## src/rtl/qbert_jump_ctrl_pkg.sv

```systemverilog
// Shared Q*bert types and default pyramid geometry, also used by the renderer and the pyramid drawer.
package qbert_pkg;

   typedef enum logic [1:0] {UP_LEFT, UP_RIGHT, DOWN_LEFT, DOWN_RIGHT} dir_t;
   typedef enum logic [1:0] {IDLE, LIFT, SLIDE, DROP} jump_state_t;

   localparam int unsigned QB_ROWS     = 7;
   localparam logic [10:0] QB_X_ORG    = 11'd400;
   localparam logic [9:0]  QB_Y_ORG    = 10'd100;
   localparam logic [10:0] QB_CUBE_HW  = 11'd30;
   localparam logic [9:0]  QB_CUBE_H   = 10'd50;
   localparam logic [9:0]  QB_LIFT_H   = 10'd10;
   localparam int unsigned QB_MOVE_DIV = 500000;

endpackage

```

## src/rtl/qbert_jump_ctrl_if.sv

```systemverilog
// Command/status bundle between the game controller (master) and the jump controller (slave).
interface qbert_jump_ctrl_if;
   import qbert_pkg::*;

   logic        qbert_jump;
   dir_t        jump_dir;
   logic        restart;
   logic [10:0] qbert_x;
   logic [9:0]  qbert_y;
   logic [2:0]  qbert_row;
   logic [2:0]  qbert_col;
   logic        busy;
   logic        jump_done;
   logic        jump_err;

   modport master (
      output qbert_jump, jump_dir, restart,
      input  qbert_x, qbert_y, qbert_row, qbert_col, busy, jump_done, jump_err
   );

   modport slave (
      input  qbert_jump, jump_dir, restart,
      output qbert_x, qbert_y, qbert_row, qbert_col, busy, jump_done, jump_err
   );

endinterface

```

## src/rtl/qbert_jump_ctrl_tick_prescaler.sv

```systemverilog
// Free-running motion prescaler; tick is high for one cycle every MOVE_DIV cycles after clr drops.
module tick_prescaler #(
   parameter int unsigned MOVE_DIV = 500000
)(
   input  logic clk,
   input  logic reset,
   input  logic clr,
   output logic tick
);

   localparam int CW = (MOVE_DIV > 1) ? $clog2(MOVE_DIV) : 1;
   localparam logic [CW-1:0] LAST = CW'(MOVE_DIV - 1);

   logic [CW-1:0] r_cnt;

   always_ff @(posedge clk or posedge reset) begin
      if (reset)
         r_cnt <= '0;
      else if (clr || (r_cnt == LAST))
         r_cnt <= '0;
      else
         r_cnt <= r_cnt + CW'(1);
   end

   assign tick = (r_cnt == LAST) && !clr;

endmodule

```

## src/rtl/qbert_jump_ctrl.sv

```systemverilog
// Q*bert cube tracker: validates diagonal hops and animates lift/slide/drop in sprite-origin pixels.
module qbert_jump_ctrl
   import qbert_pkg::*;
#(
   parameter int unsigned ROWS     = QB_ROWS,
   parameter logic [10:0] X_ORG    = QB_X_ORG,
   parameter logic [9:0]  Y_ORG    = QB_Y_ORG,
   parameter logic [10:0] CUBE_HW  = QB_CUBE_HW,
   parameter logic [9:0]  CUBE_H   = QB_CUBE_H,
   parameter logic [9:0]  LIFT_H   = QB_LIFT_H,
   parameter int unsigned MOVE_DIV = QB_MOVE_DIV
)(
   input  logic              clk,
   input  logic              reset,
   qbert_jump_ctrl_if.slave  bus
);

   localparam logic signed [4:0] ROWS_S = 5'(ROWS);

   function automatic logic [10:0] f_px_x(input logic [2:0] row, input logic [2:0] col);
      f_px_x = X_ORG - 11'(row) * CUBE_HW + 11'(col) * (CUBE_HW << 1);
   endfunction

   function automatic logic [9:0] f_px_y(input logic [2:0] row);
      f_px_y = Y_ORG + 10'(row) * CUBE_H;
   endfunction

   jump_state_t       r_state, w_state_nxt;
   logic [2:0]        r_row, r_col, r_trow, r_tcol;
   logic [10:0]       r_x, r_xt;
   logic [9:0]        r_y, r_yt, r_ylift, r_yslide;
   logic              r_busy, r_done, r_err;

   logic [2:0]        w_row_nxt, w_col_nxt, w_trow_nxt, w_tcol_nxt;
   logic [10:0]       w_x_nxt, w_xt_nxt;
   logic [9:0]        w_y_nxt, w_yt_nxt, w_ylift_nxt, w_yslide_nxt;
   logic              w_busy_nxt, w_done_nxt, w_err_nxt;

   logic              w_tick, w_clr, w_valid, w_accept;
   logic signed [4:0] w_row_s, w_col_s, w_trow_s, w_tcol_s;
   logic [2:0]        w_trow, w_tcol;
   logic [10:0]       w_xs;
   logic [9:0]        w_ys;

   // Prescaler is held cleared while idle so the first tick of a hop lands MOVE_DIV cycles in.
   assign w_clr = (r_state == IDLE) || bus.restart;

   tick_prescaler #(.MOVE_DIV(MOVE_DIV)) u_tick (
      .clk   (clk),
      .reset (reset),
      .clr   (w_clr),
      .tick  (w_tick)
   );

   assign w_row_s = $signed({2'b00, r_row});
   assign w_col_s = $signed({2'b00, r_col});

   always_comb begin
      w_trow_s = w_row_s;
      w_tcol_s = w_col_s;
      case (bus.jump_dir)
         UP_LEFT:    begin w_trow_s = w_row_s - 5'sd1; w_tcol_s = w_col_s - 5'sd1; end
         UP_RIGHT:   begin w_trow_s = w_row_s - 5'sd1; w_tcol_s = w_col_s;         end
         DOWN_LEFT:  begin w_trow_s = w_row_s + 5'sd1; w_tcol_s = w_col_s;         end
         DOWN_RIGHT: begin w_trow_s = w_row_s + 5'sd1; w_tcol_s = w_col_s + 5'sd1; end
         default:    begin w_trow_s = w_row_s;         w_tcol_s = w_col_s;         end
      endcase
   end

   assign w_valid  = (w_trow_s >= 5'sd0) && (w_trow_s < ROWS_S) &&
                     (w_tcol_s >= 5'sd0) && (w_tcol_s <= w_trow_s);
   assign w_trow   = w_trow_s[2:0];
   assign w_tcol   = w_tcol_s[2:0];
   assign w_accept = (r_state == IDLE) && bus.qbert_jump && w_valid && !bus.restart;

   // x and y walk independently toward the lifted target during SLIDE.
   assign w_xs = (r_x < r_xt) ? r_x + 11'd1 : ((r_x > r_xt) ? r_x - 11'd1 : r_x);
   assign w_ys = (r_y < r_yslide) ? r_y + 10'd1 : ((r_y > r_yslide) ? r_y - 10'd1 : r_y);

   always_ff @(posedge clk or posedge reset) begin
      if (reset)
         r_state <= IDLE;
      else
         r_state <= w_state_nxt;
   end

   always_comb begin
      w_state_nxt = r_state;
      if (bus.restart)
         w_state_nxt = IDLE;
      else begin
         case (r_state)
            IDLE:    if (w_accept) w_state_nxt = LIFT;
            LIFT:    if (w_tick && (r_y - 10'd1 == r_ylift)) w_state_nxt = SLIDE;
            SLIDE:   if (w_tick && (w_xs == r_xt) && (w_ys == r_yslide)) w_state_nxt = DROP;
            DROP:    if (w_tick && (r_y + 10'd1 == r_yt)) w_state_nxt = IDLE;
            default: w_state_nxt = IDLE;
         endcase
      end
   end

   always_comb begin
      w_row_nxt    = r_row;
      w_col_nxt    = r_col;
      w_trow_nxt   = r_trow;
      w_tcol_nxt   = r_tcol;
      w_x_nxt      = r_x;
      w_y_nxt      = r_y;
      w_xt_nxt     = r_xt;
      w_yt_nxt     = r_yt;
      w_ylift_nxt  = r_ylift;
      w_yslide_nxt = r_yslide;
      w_busy_nxt   = r_busy;
      w_done_nxt   = 1'b0;
      w_err_nxt    = 1'b0;
      if (bus.restart) begin
         w_row_nxt  = 3'd0;
         w_col_nxt  = 3'd0;
         w_x_nxt    = X_ORG;
         w_y_nxt    = Y_ORG;
         w_busy_nxt = 1'b0;
      end else begin
         case (r_state)
            IDLE: begin
               if (w_accept) begin
                  w_trow_nxt   = w_trow;
                  w_tcol_nxt   = w_tcol;
                  w_xt_nxt     = f_px_x(w_trow, w_tcol);
                  w_yt_nxt     = f_px_y(w_trow);
                  w_ylift_nxt  = r_y - LIFT_H;
                  w_yslide_nxt = f_px_y(w_trow) - LIFT_H;
                  w_busy_nxt   = 1'b1;
               end else if (bus.qbert_jump) begin
                  w_err_nxt = 1'b1;
               end
            end
            LIFT: begin
               if (w_tick) w_y_nxt = r_y - 10'd1;
            end
            SLIDE: begin
               if (w_tick) begin
                  w_x_nxt = w_xs;
                  w_y_nxt = w_ys;
               end
            end
            DROP: begin
               if (w_tick) begin
                  w_y_nxt = r_y + 10'd1;
                  if (r_y + 10'd1 == r_yt) begin
                     w_row_nxt  = r_trow;
                     w_col_nxt  = r_tcol;
                     w_busy_nxt = 1'b0;
                     w_done_nxt = 1'b1;
                  end
               end
            end
            default: w_busy_nxt = 1'b0;
         endcase
      end
   end

   always_ff @(posedge clk or posedge reset) begin
      if (reset) begin
         r_row    <= 3'd0;
         r_col    <= 3'd0;
         r_trow   <= 3'd0;
         r_tcol   <= 3'd0;
         r_x      <= X_ORG;
         r_y      <= Y_ORG;
         r_xt     <= X_ORG;
         r_yt     <= Y_ORG;
         r_ylift  <= Y_ORG;
         r_yslide <= Y_ORG;
         r_busy   <= 1'b0;
         r_done   <= 1'b0;
         r_err    <= 1'b0;
      end else begin
         r_row    <= w_row_nxt;
         r_col    <= w_col_nxt;
         r_trow   <= w_trow_nxt;
         r_tcol   <= w_tcol_nxt;
         r_x      <= w_x_nxt;
         r_y      <= w_y_nxt;
         r_xt     <= w_xt_nxt;
         r_yt     <= w_yt_nxt;
         r_ylift  <= w_ylift_nxt;
         r_yslide <= w_yslide_nxt;
         r_busy   <= w_busy_nxt;
         r_done   <= w_done_nxt;
         r_err    <= w_err_nxt;
      end
   end

   assign bus.qbert_x   = r_x;
   assign bus.qbert_y   = r_y;
   assign bus.qbert_row = r_row;
   assign bus.qbert_col = r_col;
   assign bus.busy      = r_busy;
   assign bus.jump_done = r_done;
   assign bus.jump_err  = r_err;

endmodule
```

## src/flat_wrapper.sv

```systemverilog
// flat-port wrapper written by rule: the top's interface ports become plain ports
module qbert_jump_ctrl_flat import qbert_pkg::*;
#(
   parameter int unsigned ROWS     = QB_ROWS,
   parameter logic [10:0] X_ORG    = QB_X_ORG,
   parameter logic [9:0]  Y_ORG    = QB_Y_ORG,
   parameter logic [10:0] CUBE_HW  = QB_CUBE_HW,
   parameter logic [9:0]  CUBE_H   = QB_CUBE_H,
   parameter logic [9:0]  LIFT_H   = QB_LIFT_H,
   parameter int unsigned MOVE_DIV = QB_MOVE_DIV
)
  (clk, reset, bus_qbert_jump, bus_jump_dir, bus_restart, bus_qbert_x, bus_qbert_y, bus_qbert_row, bus_qbert_col, bus_busy, bus_jump_done, bus_jump_err);
  qbert_jump_ctrl_if bus_i ();
  input  logic clk;
  input  logic reset;
  input wire logic [$bits(bus_i.qbert_jump)-1:0] bus_qbert_jump;
  input wire logic [$bits(bus_i.jump_dir)-1:0] bus_jump_dir;
  input wire logic [$bits(bus_i.restart)-1:0] bus_restart;
  output wire logic [$bits(bus_i.qbert_x)-1:0] bus_qbert_x;
  output wire logic [$bits(bus_i.qbert_y)-1:0] bus_qbert_y;
  output wire logic [$bits(bus_i.qbert_row)-1:0] bus_qbert_row;
  output wire logic [$bits(bus_i.qbert_col)-1:0] bus_qbert_col;
  output wire logic [$bits(bus_i.busy)-1:0] bus_busy;
  output wire logic [$bits(bus_i.jump_done)-1:0] bus_jump_done;
  output wire logic [$bits(bus_i.jump_err)-1:0] bus_jump_err;
  assign bus_i.qbert_jump = bus_qbert_jump;
  assign bus_i.jump_dir = bus_jump_dir;
  assign bus_i.restart = bus_restart;
  assign bus_qbert_x = bus_i.qbert_x;
  assign bus_qbert_y = bus_i.qbert_y;
  assign bus_qbert_row = bus_i.qbert_row;
  assign bus_qbert_col = bus_i.qbert_col;
  assign bus_busy = bus_i.busy;
  assign bus_jump_done = bus_i.jump_done;
  assign bus_jump_err = bus_i.jump_err;
  qbert_jump_ctrl #(.ROWS(ROWS), .X_ORG(X_ORG), .Y_ORG(Y_ORG), .CUBE_HW(CUBE_HW), .CUBE_H(CUBE_H), .LIFT_H(LIFT_H), .MOVE_DIV(MOVE_DIV)) u_core (.clk(clk), .reset(reset), .bus(bus_i));
endmodule
```

## config.mk

```make
export PLATFORM = ihp-sg13g2
export DESIGN_NAME = qbert_jump_ctrl_flat
export DESIGN_NICKNAME = d
export VERILOG_FILES = /design/src/rtl/qbert_jump_ctrl_pkg.sv /design/src/rtl/qbert_jump_ctrl_if.sv /design/src/rtl/qbert_jump_ctrl_tick_prescaler.sv /design/src/rtl/qbert_jump_ctrl.sv /design/src/flat_wrapper.sv
export SDC_FILE = /design/constraint.sdc
export NUM_CORES = 1
export LEC_CHECK = 0
export BUFFER_PORTS_ARGS = -buffer_cell sg13g2_buf_2
export CAP_MARGIN = 15
export CORE_MARGIN = 18
export CORE_UTILIZATION = 60
export CTS_CLUSTER_SIZE = 5
export DETAILED_ROUTE_END_ITERATION = 7
export MAX_ROUTING_LAYER = Metal4
export PLACE_DENSITY = 0.9
export SLEW_MARGIN = 20
export SYNTH_ARGS = -nofsm -noshare
export SYNTH_HDL_FRONTEND = slang
export SYNTH_SLANG_ARGS = --single-unit
```

## constraint.sdc

```tcl
create_clock -name clk -period 4.4 [get_ports clk]
set_input_delay 0.44 -clock clk [delete_from_list [all_inputs] [get_ports clk]]
set_output_delay 0.44 -clock clk [all_outputs]
set_load 0.01 [all_outputs]
```

==> results.md <==
* DR vias/cell at 6.87
* DR iter-0 viols at 451
* H-Tree Depth at 4
* Final WL at 23.2 mm
* Post-cts repair resize count at 0
* Final worst slack at 1970 ps
* Syn. warnings at 1
* Worst skew pair latency at 300 ps
* Sequential-to-total area share from yosys stat at 36.0%
* RSZ-0062 raised after global routing: false
* CORE AREA at 19100 um2
* CP cell instances: buf_1, nand3b_1, nor4_2, mux2_1, mux2_1, nor2_1, a21oi_1, nor4_2, nand2b_1, o21ai_1
* CTS Root Cell: buf_8
* PortBufs at 35
* Tap Cells at 0
* Leakage at 474 nW
* Cts hold-fix bufs at 0
* Seq cells post-synth at 87
* Gr ovfl total at 0
* Dpl cells at 855
* Signal arrival time at the worst endpoint at 2570 ps
* Clk sinks at 87
* Initial antenna violation count at 0
* Metal4 WL at 1.86 mm
* Pre-CTS setup slack at 1710 ps
* Worst R2R Path Depth at 10
* Critical path's top delay family: simple AND/OR/NAND/NOR gates
* Total GRT Usage at 14.0%
* # DRC at 0
* Hold violation count in the final report at 0
* Max Clk Rate at 411 MHz
* NetSw at 0.499 mW
* Max Cap Violations at 0
* FF-to-FF End: u_core.bus.qbert_row[0]$_DFFE_PP0P_
* Share of post-route cells with drive strength above 1 at 8.29%
* Outcome: finished, violations left
* Main flop type after synthesis: dfrbpq_1
* Metal3 Wirelength at 9.95 mm
* Clock power share at 34.9%
* Switch share at 21.4%
* Dpl hpwl at 17.4 mm
* Global-route wire length before repair at 37.0 mm
* Buf/Inv on CP at 1
* Core Rows at 36
* Avg Cell Area, Syn at 14.2 um2
* Slew @ Worst Pin at 453 ps
* Die Wd at 177 um
* Cells after Synth at 836
* Yosys top cell by area: dfrbpq_1
* Die Span Y at 177 um
* Sequential share of power at 51.0%
* Max-slew headroom at 81.9%
* DRT Pass-1 Iters at 5
* Hold-critical path depth at 2
* Shortest period the worst path allows at 2430 ps
* Crit end category: flip-flop
* Diode count at 0
* Routed Antenna Nets at 0
* Critical-path maximum fanout at 8
* Worst setup SP type: flip-flop
* Max rail drop VDD at 2.73 mV
* Logic pwr share at 14.1%
* Metal2 wire length at 11.4 mm
* Max-fanout violation count at 1
* Largest buffer count on any clock path at 2
* Tightest Hold Check Type: flip-flop to flip-flop
* Cell Count, Final, Fillers Out at 881
* Internal power at 1.83 mW
* Required time of the critical path at 4530 ps
* Initial Utilization at 62.1%
* Via count of the first global-routing pass at 5723
* Hold EP: u_core.bus.qbert_row[1]$_DFFE_PP0P_
* Top-area cell type share of the netlist area at 36.0%
* CTS tree: done
* Pwr dens at 184 nW/um2
* DR WL/cell at 26.4 um
* Unique cell type count in the Yosys netlist at 40
* Synth Cell Area at 11800 um2
* Pin count of the biggest net entering global routing at 17
* Slowest stage delay, CP at 330 ps
* Sum of negative setup slack at 0 ps
* Routability Congestion at 0.642
* Cts bufs inserted at 17
* Slowest CP cell: nor4_2
* Vias after detailed routing at 6049
* Violated checks: fanout limit
* Syn_nets at 842
* Hold_sp: u_core.r_trow[1]$_DFFE_PP0P_
* Final nets at 880
* Layout area overhead at 6.94%
* Die area at 31200 um2
* Clock-pin slew on the worst setup and hold paths at 30 ps
* Clock Skew at 12.6 ps
* R2R setup slack at 1970 ps
* WS Path Type: flip-flop to flip-flop
* Area contributors post-synth: dfrbpq_1, xnor2_1, nor2_1
* Origin of the critical flop-to-flop path: u_core.bus.qbert_y[1]$_DFFE_PP0P_
* IO Pins at 36
* Slew Limit Fails at 0
* Post-CTS Setup Bufs at 0
* Setup violators final at 0
* Final period util at 55.3%
## power by group through the flow
stage	sequential, mW	clock [mW]	combinational [mW]
after floorplan	1.18	0	0.267
after global placement	1.19	0	0.309
after detailed placement	1.19	0	0.316
after CTS	1.19	0.820	0.321
after global routing	1.19	0.852	0.359
final	1.19	0.812	0.329
## worst min-delay path, cell delays in order, from the launching register on
cell and delay [ps]:
dfrbpq_1 180, nand2_1 40, o21ai_1 40
## cell families after synthesis
| group | count (synthesis) | share of synthesized area (%) |
|---|---|---|
| xor+xnor | 100 | 12.2 |
| flops | 87 | 36.0 |
| simple gates | 350 | 26.2 |
| compound gates | 163 | 13.6 |
| buf+inv | 108 | 7.59 |
| mux | 28 | 4.30 |
## flip-flops by register name, indices dropped and copies added (netlist names), 2 cells and up
register,flops
u_core.bus.qbert_col,3
u_core.r_trow,2
u_core.bus.qbert_y,10
u_core.bus.qbert_x,11
u_core.r_xt,8
u_core.r_yslide,6
u_core.r_tcol,3
u_core.r_state,2
u_core.r_ylift,10
u_core.r_yt,7
u_core.u_tick.r_cnt,19
u_core.bus.qbert_row,3
## metrics by stage
| step | total power, mW | utilization (%) | hold slack, ps | area, um2 |
|---|---|---|---|---|
| 5_1_grt | 2.40 | 66.4 | 320 | 12700 |
| 2_1_floorplan | 1.45 | - | 262 | 11800 |
| 3_3_place_gp | 1.50 | 62.3 | 285 | 11900 |
| 3_5_place_dp | 1.51 | 62.3 | 281 | 11900 |
| 4_1_cts | 2.33 | 66.4 | 299 | 12700 |
| 6_report | 2.33 | 66.4 | 299 | 12700 |
## layout make-up
type | instances | area [um2]
Clock inverter | 9 | 49.0
Inverter | 38 | 214
Clock buffer | 17 | 749
Sequential cell | 87 | 4260
Fill cell | 926 | 6400
Timing Repair Buffer | 89 | 709
Multi-Input combinational cell | 641 | 6690
## metal layers
metal / share of wire [%] / vias to the layer above / global-route usage [%]
Metal5: 0 / - / -
Metal4: 8.0 / 0 / 0.872
Metal3: 43 / 343 / 15.1
Metal2: 49 / 2720 / 25.7
Metal1: - / 2986 / -
## placed cells by master, fill, tap and decap left out, drive strengths merged
cell and count:
nand3 25, buf 106, mux2 28, nor2b 15, o21ai 64, nor2 108
or3 4, a22oi 16, inv 47, a21oi 60, nor4 21, nand2b 20
xnor2 66, and2 14, nand3b 3, and4 4, a21o 12, xor2 34
dfrbpq 87, and3 5, nand2 71, nor3 33, or4 4, nand4 14
a221oi 11, or2 9
## cells in the mapped netlist (6+ instances only)
library cell and count:
nand2_1 68, xnor2_1 66, o21ai_1 64, nand3_1 25, buf_4 8, xor2_1 34
nor2b_1 15, a221oi_1 11, a22oi_1 16, nand4_1 14, a21o_1 12, mux2_1 27
nor3_1 32, nand2b_1 19, or2_1 9, buf_2 27, and2_1 14, dfrbpq_1 87
nor4_2 6, inv_1 36, a21oi_1 59, buf_1 32, nor2_1 103, nor4_1 15
## worst max-delay path by stage
stage	depth (start not counted)	start	slack, ps	to
floorplan	1	reset	2250	u_core.bus.busy$_DFFE_PP0P_
global placement	13	bus_jump_dir[1]	1910	u_core.r_xt[8]$_DFFE_PP1P_
detailed placement	13	bus_jump_dir[1]	1710	u_core.r_xt[8]$_DFFE_PP1P_
CTS	13	bus_jump_dir[1]	1990	u_core.r_xt[8]$_DFFE_PP1P_
global route	13	bus_jump_dir[1]	1780	u_core.r_xt[8]$_DFFE_PP1P_
finish	10	u_core.bus.qbert_y[1]$_DFFE_PP0P_	1970	u_core.bus.qbert_row[0]$_DFFE_PP0P_
No activity file was read; power rests on OpenSTA's default activity.
